File: src/rtl/instruction_fetch.sv
// Instruction fetch unit: walks a program counter, reads instruction bytes
// from program memory over a req/ack handshake, and buffers them in a small
// prefetch FIFO presented to the control unit with a valid/ready handshake.
// Redirects flush the FIFO and restart fetching at the target address.
module instruction_fetch #(
  parameter int ADDR_WIDTH = 8,
  parameter int DATA_WIDTH = 8,
  parameter int DEPTH = 2,
  parameter logic [ADDR_WIDTH-1:0] RESET_PC = '0
) (
  input  logic                  clk,
  input  logic                  rst,
  output logic [ADDR_WIDTH-1:0] mem_addr,
  output logic                  mem_req,
  input  logic                  mem_ack,
  input  logic [DATA_WIDTH-1:0] mem_rdata,
  output logic [DATA_WIDTH-1:0] inst,
  output logic [ADDR_WIDTH-1:0] inst_pc,
  output logic                  inst_valid,
  input  logic                  inst_ready,
  input  logic                  pc_load,
  input  logic [ADDR_WIDTH-1:0] pc_target
);

  localparam int PTR_W = (DEPTH > 1) ? $clog2(DEPTH) : 1;
  localparam int CNT_W = PTR_W + 1;
  localparam logic [CNT_W-1:0] FULL = CNT_W'(DEPTH);

  typedef enum logic [1:0] {
    IDLE,
    REQ,
    DROP
  } state_t;

  state_t state, state_next;

  logic [ADDR_WIDTH-1:0] fetch_pc, fetch_pc_next;
  logic [ADDR_WIDTH-1:0] drop_addr;
  logic                  capture_drop;

  logic [DATA_WIDTH-1:0] fifo_data [DEPTH];
  logic [ADDR_WIDTH-1:0] fifo_pc   [DEPTH];
  logic [PTR_W-1:0]      rd_ptr, wr_ptr;
  logic [CNT_W-1:0]      count, count_next;
  logic                  push, pop;

  // All outputs come from registers or the FIFO head; DROP keeps the stale
  // in-flight address on the bus while the fetch PC may already be redirected.
  assign mem_req    = (state != IDLE);
  assign mem_addr   = (state == DROP) ? drop_addr : fetch_pc;
  assign inst_valid = (count != '0);
  assign inst       = inst_valid ? fifo_data[rd_ptr] : '0;
  assign inst_pc    = inst_valid ? fifo_pc[rd_ptr] : '0;

  // A redirect overrides both push and pop; acked data in REQ is kept otherwise.
  assign push = (state == REQ) && mem_ack && !pc_load;
  assign pop  = inst_valid && inst_ready && !pc_load;

  // Occupancy after this edge's push/pop/flush, used to decide whether to keep fetching.
  always_comb begin
    count_next = count;
    if (pc_load) begin
      count_next = '0;
    end else if (push && !pop) begin
      count_next = count + CNT_W'(1);
    end else if (pop && !push) begin
      count_next = count - CNT_W'(1);
    end
  end

  // Next-state and fetch PC logic for the fetch handshake.
  always_comb begin
    state_next    = state;
    fetch_pc_next = fetch_pc;
    capture_drop  = 1'b0;
    if (pc_load) begin
      fetch_pc_next = pc_target;
    end
    case (state)
      IDLE: begin
        if (!pc_load && (count < FULL)) begin
          state_next = REQ;
        end
      end
      REQ: begin
        if (pc_load) begin
          if (!mem_ack) begin
            state_next   = DROP;
            capture_drop = 1'b1;
          end
        end else if (mem_ack) begin
          fetch_pc_next = fetch_pc + ADDR_WIDTH'(1);
          state_next    = (count_next < FULL) ? REQ : IDLE;
        end
      end
      DROP: begin
        if (mem_ack) begin
          state_next = REQ;
        end
      end
      default: state_next = IDLE;
    endcase
  end

  // State, fetch PC and the address of a request being dropped.
  always_ff @(posedge clk or negedge rst) begin
    if (!rst) begin
      state     <= IDLE;
      fetch_pc  <= RESET_PC;
      drop_addr <= RESET_PC;
    end else begin
      state    <= state_next;
      fetch_pc <= fetch_pc_next;
      if (capture_drop) begin
        drop_addr <= fetch_pc;
      end
    end
  end

  // FIFO pointers and occupancy; a redirect empties the FIFO.
  always_ff @(posedge clk or negedge rst) begin
    if (!rst) begin
      rd_ptr <= '0;
      wr_ptr <= '0;
      count  <= '0;
    end else begin
      count <= count_next;
      if (pc_load) begin
        rd_ptr <= '0;
        wr_ptr <= '0;
      end else begin
        if (push) begin
          wr_ptr <= wr_ptr + PTR_W'(1);
        end
        if (pop) begin
          rd_ptr <= rd_ptr + PTR_W'(1);
        end
      end
    end
  end

  // FIFO storage; contents are only observable through a valid head.
  always_ff @(posedge clk) begin
    if (push) begin
      fifo_data[wr_ptr] <= mem_rdata;
      fifo_pc[wr_ptr]   <= fetch_pc;
    end
  end

endmodule
File: config.mk
export PLATFORM = asap7
export DESIGN_NAME = instruction_fetch
export DESIGN_NICKNAME = d
export VERILOG_FILES = /design/src/rtl/instruction_fetch.sv
export SDC_FILE = /design/constraint.sdc
export NUM_CORES = 1
export LEC_CHECK = 0
export BUFFER_PORTS_ARGS = -buffer_cell BUFx3_ASAP7_75t_R
export CORE_MARGIN = 1.5
export CORE_UTILIZATION = 30
export CORNER = WC
export CTS_BUF_LIST = BUFx2_ASAP7_75t_R BUFx4_ASAP7_75t_R BUFx8_ASAP7_75t_R
export CTS_CLUSTER_DIAMETER = 40
export DETAILED_ROUTE_END_ITERATION = 6
export GPL_TIMING_DRIVEN = 0
export PLACE_DENSITY = 0.49
export SYNTH_ARGS = -nofsm -noshare
export SYNTH_HDL_FRONTEND = slang
export SYNTH_SLANG_ARGS = --single-unit
File: constraint.sdc
# times in ps, capacitances in fF
create_clock -name clk -period 436 [get_ports clk]
set_input_delay 43.6 -clock clk [delete_from_list [all_inputs] [get_ports clk]]
set_output_delay 43.6 -clock clk [all_outputs]
set_load 0.5 [all_outputs]
File: asap7_excerpts/config.mk
# From asap7/config.mk (excerpt)
# The design's config.mk overrides what is set with ?=.
export DONT_USE_CELLS          = *x1p*_ASAP7* *xp*_ASAP7*
export DONT_USE_CELLS          += SDF* ICG*
export IO_PLACER_H             ?= M4
export IO_PLACER_V             ?= M5
export MIN_ROUTING_LAYER       ?= M2
export MIN_CLK_ROUTING_LAYER   ?= M4
export MAX_ROUTING_LAYER       ?= M7
File: asap7_excerpts/tech.lef
# From asap7/lef/asap7_tech_1x_201209.lef (excerpt)
LAYER M2
  TYPE ROUTING ;
  DIRECTION HORIZONTAL ;
  WIDTH 0.018 ;
  PITCH 0.045 0.036 ;
END M2
LAYER M3
  TYPE ROUTING ;
  DIRECTION VERTICAL ;
  PITCH 0.036 ;
  WIDTH 0.018 ;
END M3
LAYER M4
  TYPE ROUTING ;
  DIRECTION HORIZONTAL ;
  PITCH 0.048 ;
  WIDTH 0.024 ;
END M4
LAYER M5
  TYPE ROUTING ;
  DIRECTION VERTICAL ;
  PITCH 0.048 ;
  WIDTH 0.024 ;
END M5
LAYER M6
  TYPE ROUTING ;
  DIRECTION HORIZONTAL ;
  PITCH 0.064 ;
  WIDTH 0.032 ;
END M6
LAYER M7
  TYPE ROUTING ;
  DIRECTION VERTICAL ;
  PITCH 0.064 ;
  WIDTH 0.032 ;
  TYPE ROUTING ;
  DIRECTION VERTICAL ;
END M7
# From asap7/lef/asap7sc7p5t_28_R_1x_220121a.lef (excerpt)
SITE asap7sc7p5t
  CLASS CORE ;
  SIZE 0.054 BY 0.270 ;
END asap7sc7p5t
File: asap7_excerpts/setRC.tcl
# From asap7/setRC.tcl (excerpt)
# Resistance in kohm and capacitance in fF, per um of wire. Final timing uses extracted values instead.
set_layer_rc -layer M2 -resistance 4.62311E-02 -capacitance 1.84542E-01
set_layer_rc -layer M3 -resistance 3.63251E-02 -capacitance 1.53955E-01
set_layer_rc -layer M4 -resistance 2.03083E-02 -capacitance 1.89434E-01
set_layer_rc -layer M5 -resistance 1.93005E-02 -capacitance 1.71593E-01
set_layer_rc -layer M6 -resistance 1.18619E-02 -capacitance 1.76146E-01
set_layer_rc -layer M7 -resistance 1.25311E-02 -capacitance 1.47030E-01
set_wire_rc -signal -resistance 3.23151E-02 -capacitance 1.73323E-01
set_wire_rc -clock -resistance 5.13971E-02 -capacitance 1.44549E-01
File: asap7_excerpts/cells.lib
/* An excerpt, not the whole library; the values are those that the flow read. It holds, for a
   selection of cell families, the type with the most instances after synthesis. Some cells of the
   worst setup path after synthesis are included. Some of that path's arcs have their delay table,
   with only the index points near the path's slews and loads. All files have the units and
   conditions of the first. Everything else is left out. */
/* asap7/lib/NLDM/asap7sc7p5t_AO_RVT_SS_nldm_211120.lib.gz */
library (asap7sc7p5t_AO_RVT_SS_nldm_211120) {
  delay_model : table_lookup;
  capacitive_load_unit (1,ff);
  leakage_power_unit : "1pW";
  time_unit : "1ps";
  voltage_unit : "1V";
  nom_temperature : 100;
  nom_voltage : 0.63;
  operating_conditions (PVT_0P63V_100C) {
    process : 1;
    temperature : 100;
    voltage : 0.63;
  }
  cell (AO21x1_ASAP7_75t_R) {
    area : 0.08748;
    leakage_power () {
      value : 1595.57;
    }
    pin (Y) {
      direction : output;
      function : "(A1 * A2) + (B)";
    }
    pin (A1) {
      direction : input;
      capacitance : 0.514506;
      rise_capacitance : 0.514506;
      fall_capacitance : 0.50706;
    }
    pin (A2) {
      direction : input;
      capacitance : 0.528252;
      rise_capacitance : 0.528014;
      fall_capacitance : 0.528252;
    }
    pin (B) {
      direction : input;
      capacitance : 0.529141;
      rise_capacitance : 0.525341;
      fall_capacitance : 0.529141;
    }
  }
}
/* asap7/lib/NLDM/asap7sc7p5t_INVBUF_RVT_SS_nldm_220122.lib.gz */
library (asap7sc7p5t_INVBUF_RVT_SS_nldm_211120) {
  lu_table_template (delay_template_7x7_x1) {
    variable_1 : input_net_transition;
    variable_2 : total_output_net_capacitance;
  }
  cell (BUFx2_ASAP7_75t_R) {
    area : 0.0729;
    leakage_power () {
      value : 1885.9;
    }
    pin (Y) {
      direction : output;
      function : "A";
    }
    pin (A) {
      direction : input;
      capacitance : 0.5065;
      rise_capacitance : 0.5065;
      fall_capacitance : 0.506375;
    }
  }
  cell (BUFx3_ASAP7_75t_R) {
    area : 0.08748;
    pin (Y) {
      direction : output;
      function : "A";
      timing () {
        related_pin : "A";
        timing_sense : positive_unate;
        timing_type : combinational;
        cell_rise (delay_template_7x7_x1) {
          index_1 ("40, 80");
          index_2 ("2.88, 5.76, 11.52");
          values ( \
            "37.6256, 44.2903, 56.9299", \
            "47.4832, 54.324, 67.0602" \
          );
        }
      }
    }
    pin (A) {
      direction : input;
      capacitance : 0.587707;
      rise_capacitance : 0.587656;
      fall_capacitance : 0.587707;
    }
  }
  cell (INVx1_ASAP7_75t_R) {
    area : 0.04374;
    leakage_power () {
      value : 707.158;
    }
    pin (Y) {
      direction : output;
      function : "!A";
    }
    pin (A) {
      direction : input;
      capacitance : 0.578766;
      rise_capacitance : 0.578766;
      fall_capacitance : 0.578112;
    }
  }
}
/* asap7/lib/NLDM/asap7sc7p5t_SEQ_RVT_SS_nldm_220123.lib */
library (asap7sc7p5t_SEQ_RVT_SS_nldm_220123) {
  lu_table_template (delay_template_7x7) {
    variable_1 : input_net_transition;
    variable_2 : total_output_net_capacitance;
  }
  cell (DFFASRHQNx1_ASAP7_75t_R) {
    area : 0.37908;
    pin (QN) {
      direction : output;
      function : "IQN";
      timing () {
        related_pin : "CLK";
        timing_sense : non_unate;
        timing_type : rising_edge;
        cell_fall (delay_template_7x7) {
          index_1 ("5, 10");
          index_2 ("1.44, 2.88, 5.76");
          values ( \
            "89.6984, 103.894, 124.444", \
            "91.5516, 105.75, 126.286" \
          );
        }
      }
    }
    pin (CLK) {
      direction : input;
      capacitance : 0.433982;
      rise_capacitance : 0.433982;
      fall_capacitance : 0.433396;
    }
    pin (D) {
      direction : input;
      capacitance : 0.527811;
      rise_capacitance : 0.527811;
      fall_capacitance : 0.521693;
    }
    pin (RESETN) {
      direction : input;
      capacitance : 0.704025;
      rise_capacitance : 0.704025;
      fall_capacitance : 0.701066;
    }
    pin (SETN) {
      direction : input;
      capacitance : 1.02641;
      rise_capacitance : 1.02641;
      fall_capacitance : 1.0259;
    }
    ff (IQN,IQNN) {
      clear : "!SETN";
      clocked_on : "CLK";
      next_state : "!D";
      preset : "!RESETN";
    }
  }
  cell (DFFHQNx1_ASAP7_75t_R) {
    area : 0.2916;
    leakage_power () {
      value : 3148.24;
    }
    pin (QN) {
      direction : output;
      function : "IQN";
    }
    pin (CLK) {
      direction : input;
      capacitance : 0.446638;
      rise_capacitance : 0.446567;
      fall_capacitance : 0.446638;
    }
    pin (D) {
      direction : input;
      capacitance : 0.524726;
      rise_capacitance : 0.524726;
      fall_capacitance : 0.518657;
    }
    ff (IQN,IQNN) {
      clocked_on : "CLK";
      next_state : "!D";
    }
  }
}
/* asap7/lib/NLDM/asap7sc7p5t_SIMPLE_RVT_SS_nldm_211120.lib.gz */
library (asap7sc7p5t_SIMPLE_RVT_SS_nldm_211120) {
  lu_table_template (delay_template_7x7_x1) {
    variable_1 : input_net_transition;
    variable_2 : total_output_net_capacitance;
  }
  cell (AND4x1_ASAP7_75t_R) {
    area : 0.10206;
    pin (Y) {
      direction : output;
      function : "(A * B * C * D)";
      timing () {
        related_pin : "B";
        timing_sense : positive_unate;
        timing_type : combinational;
        cell_rise (delay_template_7x7_x1) {
          index_1 ("10, 20, 40");
          index_2 ("1.44, 2.88, 5.76");
          values ( \
            "48.8892, 59.8913, 79.4636", \
            "51.158, 62.1317, 81.7258", \
            "55.7968, 66.75, 86.3224" \
          );
        }
      }
    }
    pin (A) {
      direction : input;
      capacitance : 0.553061;
      rise_capacitance : 0.552403;
      fall_capacitance : 0.553061;
    }
    pin (B) {
      direction : input;
      capacitance : 0.510941;
      rise_capacitance : 0.510941;
      fall_capacitance : 0.502132;
    }
    pin (C) {
      direction : input;
      capacitance : 0.507309;
      rise_capacitance : 0.507309;
      fall_capacitance : 0.496968;
    }
    pin (D) {
      direction : input;
      capacitance : 0.526481;
      rise_capacitance : 0.526481;
      fall_capacitance : 0.514802;
    }
  }
  cell (NAND2x1_ASAP7_75t_R) {
    area : 0.08748;
    leakage_power () {
      value : 1019.9;
    }
    pin (Y) {
      direction : output;
      function : "(!A) + (!B)";
      timing () {
        related_pin : "B";
        timing_sense : negative_unate;
        timing_type : combinational;
        cell_rise (delay_template_7x7_x1) {
          index_1 ("20, 40, 80");
          index_2 ("0.72, 1.44");
          values ( \
            "17.548, 22.3197", \
            "23.1055, 29.3877", \
            "30.7731, 39.3122" \
          );
        }
      }
    }
    pin (A) {
      direction : input;
      capacitance : 0.924899;
      rise_capacitance : 0.924899;
      fall_capacitance : 0.89242;
    }
    pin (B) {
      direction : input;
      capacitance : 0.924444;
      rise_capacitance : 0.924352;
      fall_capacitance : 0.924444;
    }
  }
}
=== Yosys cells after proc, flatten, opt, wreduce, memory -nomap -nowiden ===
Memories as Yosys holds them, arrays and structs flattened.
Index checks and enable logic that the tools add are counted.

* Latch bits: 0
* Input bits: 21
* Memory bits (read-only): 0
* RAM bits: 32
* Word-level logic and storage cells: 63
* Bits in registers: 22
* Output and inout port bits: 26
* Memories: 2

{| class="wikitable"
|+ Memory list
! name !! depth !! bits a word !! rd ports !! clocked after memory_dff !! write ports !! line !! RTL
|-
| fifo_data || 2 || 8 || 1 || 0 || 1 || 41 || <nowiki>logic [DATA_WIDTH-1:0] fifo_data [DEPTH];</nowiki>
|-
| fifo_pc || 2 || 8 || 1 || 0 || 1 || 42 || <nowiki>logic [ADDR_WIDTH-1:0] fifo_pc [DEPTH];</nowiki>
|}

* Reduce and logical (&&, ||, !) cells: 16
* $lt $le $gt $ge: 2
* Divide/modulo/power cells: 0
* Shift-type cells: 0
* Equality and inequality tests: 6
* Mux-type cells: 26
* Add/sub/neg operators: 5
* $mul: 0
* Bitwise gates (word level): 0

{| class="wikitable"
|+ Operator list
! kind !! count
|-
| 8-bit 2-to-1 mux || 7
|-
| 2-bit 2-to-1 mux || 8
|-
| 1-bit 2-to-1 mux || 10
|-
| 8-bit by 1-bit adder with 8-bit output (second input constant) || 1
|-
| 2-bit nonzero test || 4
|-
| 1-bit logical AND || 7
|-
| 3-bit != test (second input constant) || 2
|-
| 2-bit one-hot mux with 3 select lines || 1
|-
| 2-bit less-than comparator (second input constant) || 2
|-
| 2-bit != test (second input constant) || 2
|-
| 4-bit AND reduction || 1
|-
| 1-bit zero test || 3
|-
| 1-bit adder (second input constant) || 2
|-
| 2-bit by 1-bit adder with 2-bit output (second input constant) || 1
|-
| 2-bit by 1-bit == test with 1-bit output (second input constant) || 1
|-
| 2-bit == test (second input constant) || 1
|-
| 2-bit zero test || 1
|-
| 2-bit by 1-bit subtractor with 2-bit output (second input constant) || 1
|}

=== Longest topological paths before layout ===
* Depth after elaboration: 13
* Gate-level depth with buffers: 7
* Depth with buffers taken out: 5

=== Least setup slack after synthesis ===
No wires, ideal clock.

* Path kind: register to register
* From: reg state[0]
* To: mem fifo_pc[0][6]
* Path slack: 43.9 ps
* Data required time: 407.5 ps
* Setup time: 28.5 ps
* Period minus slack after synthesis: 392.1 ps
* Path buffers: 2
* Cell stages (with the launch flop): 8
* Arrival: 363.6 ps
* Path through: DFFASRHQNx1 > INVx1 > AND4x1 > BUFx3 > NAND2x2 > BUFx3 > NAND2x1 > OA21x2

* Longest elaborated chain between the ends: 5

{| class="wikitable"
|+ RTL lines
! what !! line !! RTL
|-
| start, declared || 35 || <nowiki>state_t state, state_next;</nowiki>
|-
| start signal, assigned || 112 || <nowiki>state <= state_next;</nowiki>
|-
| 2-bit by 1-bit == test with 1-bit output || 56 || <nowiki>assign push = (state == REQ) && mem_ack && !pc_load;</nowiki>
|-
| 1-bit logical AND (2 in series) || 56 ||
|-
| 1-bit 2-to-1 mux || 144 || <nowiki>if (push) begin</nowiki>
|-
| 1-bit 2-to-1 mux (not written as such) || 146 || <nowiki>fifo_pc[wr_ptr] <= fetch_pc;</nowiki>
|-
| end, declared || 42 ||
|}

No other way between the ends.

=== Worst setup path after layout ===
* From: reg rd_ptr
* To: out inst_pc[5]

* Longest elaborated chain between the ends: 2

{| class="wikitable"
|+ RTL lines
! what !! line !! RTL
|-
| start, declared || 43 || <nowiki>logic [PTR_W-1:0] rd_ptr, wr_ptr;</nowiki>
|-
| start signal, assigned || 136 || <nowiki>rd_ptr <= rd_ptr + PTR_W'(1);</nowiki>
|-
| memory 2 x 8 bit || - ||
|-
| 8-bit 2-to-1 mux || 53 || <nowiki>assign inst_pc = inst_valid ? fifo_pc[rd_ptr] : '0;</nowiki>
|-
| end, declared || 18 || <nowiki>output logic [ADDR_WIDTH-1:0] inst_pc,</nowiki>
|}

No other way between the ends.

=== The excerpt's cells in the synthesized netlist ===
{| class="wikitable"
|+ Cells by type
! cell !! count !! area of all instances (um2)
|-
| AO21x1 || 38 || 3.324
|-
| NAND2x1 || 38 || 3.324
|-
| DFFHQNx1 || 32 || 9.331
|-
| INVx1 || 32 || 1.400
|-
| BUFx2 || 30 || 2.187
|-
| DFFASRHQNx1 || 22 || 8.340
|-
| AND4x1 || 5 || 0.510
|-
| BUFx3 || 5 || 0.437
|-
| types not in the excerpt (20) || 117 || 12.028
|-
| total || 319 || 40.882
|}

=== Worst setup path after synthesis, arc by arc ===
No wires, ideal clock.

* Path kind: register to register
* Launch clock arrival: 0.0 ps

{| class="wikitable"
|+ Arcs
! cell !! timing arc !! edges !! input slew (ps) !! fanout !! load (fF) !! arc delay (ps) !! output arrival (ps)
|-
| DFFASRHQNx1 || CLK to QN || rise to fall || 0.0 || 5 || 2.61 || 99.3 || 99.3
|-
| INVx1 || A to Y || fall to rise || 57.2 || 3 || 1.57 || 31.8 || 131.2
|-
| AND4x1 || B to Y || rise to rise || 38.0 || 3 || 1.94 || 59.1 || 190.3
|-
| BUFx3 || A to Y || rise to rise || 40.6 || 10 || 6.26 || 45.5 || 235.8
|-
| NAND2x2 || B to Y || rise to fall || 36.1 || 7 || 6.13 || 30.2 || 266.0
|-
| BUFx3 || A to Y || fall to fall || 37.7 || 10 || 6.19 || 46.0 || 312.1
|-
| NAND2x1 || B to Y || fall to rise || 28.1 || 1 || 0.53 || 18.4 || 330.5
|-
| OA21x2 || B to Y || rise to rise || 26.2 || 1 || 0.52 || 33.1 || 363.6
|}

* Arrival: 363.6 ps
* Data required time: 407.5 ps
* Path slack: 43.9 ps

==> results by group <==
Run status
  • Status: finished, final reports clean

Logic synthesis
  • Register area share after synthesis: 43.22%
  • Synth Cell Area: 40.88 um2
  • Most frequent cells after synthesis: AO21x1 (38), NAND2x1 (38), DFFHQNx1 (32), INVx1 (32), BUFx2 (30)
  • Dominant cell type by area after synthesis: DFFHQNx1
  • Asr flop ratio synth: 40.74%
  • Mapped Cells: 319
  • Count of cell types in the netlist: 28
  • Synth top area share: 22.82%
  • Syn Area/Cell: 0.1282 um2
  • Yosys Warn Count: 1
  • Post-synth top flop: DFFHQNx1
  • Seq cells post-synth: 54
  • Synth top area cells: DFFHQNx1 (23%), DFFASRHQNx1 (20%), AO21x1 (8.1%)

CTS
  • CTS sink count: 54
  • Worst-case clock buffer depth: 2
  • CTS Buf Count: 5
  • Clk root buf: BUFx4
  • Worst-path clk slew: 49 ps
  • Clock H-tree levels: 2
  • CTS tree: built
  • Worst skew pair latency: 90 ps

Setup path
  • Endpoint class of the critical path: output port
  • Critical R2R Launch: state[1]
  • CP max FO: 10
  • WP data arrival: 380 ps
  • Worst R2R Setup Slack: 13 ps
  • R2R cell count: 7
  • Worst endpoint required time: 392 ps
  • Startpoint types: flip-flop
  • Crit path from: rd_ptr
  • Kind of critical path: reg -> out
  • Worst setup path endpoint: inst_pc[5]
  • RR Endpoint: fifo_pc[0][6]

Detailed routing
  • DRT antenna net count: 0
  • Drt wl/cell: 1.862 um
  • DRT Pass-1 Iters: 2
  • Initial DRC Count: 55
  • Drt total wl: 957 um
  • Routed via count: 3,204
  • Vias per Instance: 6.233
  • DRC violations left: 0

Global routing
  • GRT Total Usage: 5.586%
  • Vias in the first global route: 2,954
  • Pin count of the biggest net entering global routing: 23
  • GRT overflow: 0
  • First-pass GRT wire length: 1.513 mm

Floorplanning
  • IO Pins: 47
  • Row count: 42
  • Die Area: 215.3 um2
  • Initial core utilization: 31.05%
  • Die Wd: 14.67 um
  • Core footprint: 131.7 um2
  • Die H: 14.67 um

Final layout
  • Reg area: 17.67 um2
  • P&R area growth vs syn: 29.32%
  • Fin nets: 450
  • Area of the multi-input gates: 19.26 um2
  • Ant diodes: 0
  • Fill cell count: 701
  • Share of post-route cells with drive strength above 1: 41.86%

Power and ir drop
  • Worst vdd ir: 2.133 mV
  • PwrDens: 8061 mW/mm2
  • Power Total: 426.1 uW
  • Leakage power: 0.6202 uW

Place
  • GPL Wtd Cong: 0.5106
  • DP Worst Slack: 3.822 ps
  • PortBufs: 45
  • DP HPWL: 679.2 um

Timing
  • Final period util: 97.25%
  • Maximum achievable frequency: 2358 MHz
  • Final worst slack: 12.00 ps
  • Final TNS setup: 0 ps
  • Max Slew Vio Count: 0
  • Unrepaired setup endpoints after global routing: yes
  • Fin. Hold Viols: 0
  • Rel. slew slack: 51.41%
  • Worst Clk Skew: 7.051 ps
  • Final setup fails: 0
  • Min cycle time layout: 424.0 ps
  • Slew @ Worst Pin: 155.5 ps

Min path
  • Tightest Hold Check Type: in -> reg

Run
  • Max cap viols: 0
## cells by family after synthesis
kind of cell,synth area share [%]
xor gates and xnor gates,0.3923
and+or+nand+nor,20.93
AOI/OAI and AO/OA,25.00
other,0.1070
DFF,43.22
buffers and inverters,10.34
## worst min path at each step
stage                      start               to  cells after the start
floorplan                    rst         count[0]                      0
global placement             rst         state[0]                      1
detailed placement           rst         state[0]                      1
CTS                 mem_rdata[3]  fifo_data[0][3]                      3
global route        pc_target[2]      fetch_pc[2]                      3
finish              pc_target[2]      fetch_pc[2]                      3
## per-layer routing
metal | track usage [%] | vias up | wire, um
M4 | 1.983 | 32 | 59
M1 | - | 1267 | -
M5 | 1.730 | 0 | 35
M6 | 0 | 0 | 0
M2 | 13.03 | 1776 | 419
M7 | 0 | - | 0
M3 | 10.54 | 129 | 442
## per-stage QoR
stage | hold slack [ps] | cell area (um2) | instances | util (%)
5_1_grt | 3.142 | 52.87 | 514 | 40.16
3_5_place_dp | 63.46 | 48.19 | 469 | 36.60
3_3_place_gp | 64.37 | 48.19 | 469 | 36.60
6_report | 9.242 | 52.87 | 514 | 40.16
4_1_cts | 0.1372 | 51.61 | 505 | 39.20
2_1_floorplan | 15.35 | 41.80 | 340 | -
## registers in the layout, summed over array words and instances, names as in the netlist
name / cells
count: 2
wr_ptr: 1
fifo_data: 16
state: 2
fifo_pc: 16
fetch_pc: 8
drop_addr: 8
rd_ptr: 1
## placed cells by master, fill, tap and decap left out, drive strengths merged
| master | synthesis | routed |
|---|---|---|
| BUF | 36 | 122 |
| AO22 | 1 | 1 |
| NOR2 | 9 | 9 |
| AND2 | 3 | 3 |
| AOI21 | 9 | 9 |
| OR2 | 1 | 1 |
| CKINVDC | 0 | 1 |
| OA21 | 28 | 28 |
| NAND3 | 1 | 1 |
| DFFHQN | 32 | 32 |
| NAND2 | 39 | 40 |
| TIEHI | 1 | 22 |
| INV | 33 | 35 |
| AO221 | 2 | 2 |
| NOR3 | 1 | 1 |
| OR3 | 10 | 10 |
| DFFASRHQN | 22 | 22 |
| OA211 | 16 | 16 |
| OAI21 | 1 | 1 |
| AND3 | 21 | 21 |
| AND4 | 5 | 5 |
| XNOR2 | 1 | 1 |
| OR4 | 4 | 4 |
| AO21 | 38 | 38 |
| AO32 | 5 | 5 |
## cell type report
type                    instances  area share (%)
multi-input cells             196           36.43
flip-flops and latches         54           33.43
repair buffers                 81           12.58
plain buffers                  36           6.426
well taps                      84           4.633
inverters                      33           2.785
tie cells                      22           1.820
clock buffers                   5          0.9653
clock inverters                 3          0.9377
## repair_timing
| action | 4_1_cts | 5_1_grt |
|---|---|---|
| cloned | 0 | 1 |
| pin swaps | 1 | 3 |
| hold endpoints to repair | 49 | 7 |
| setup endpoints to repair | 32 | 32 |
| hold buffers | 22 | 7 |
| setup buffers | 6 | 1 |
| gates resized for setup | 12 | 16 |
## worst max-delay path, stage by stage (launching register included)
cell	delay [ps]
DFFASRHQNx1	102
BUFx6f	40
BUFx4f	38
OA211x2	53
BUFx2	31
BUFx3	25
## report_power, final
part	internal [uW]	switching (uW)	total, uW
Combinational	92.1	65.3	158
Sequential	181	25.8	207
Clock	19.9	41.8	61.8
Total	293	133	426
Power figures use the tool's default switching activity.
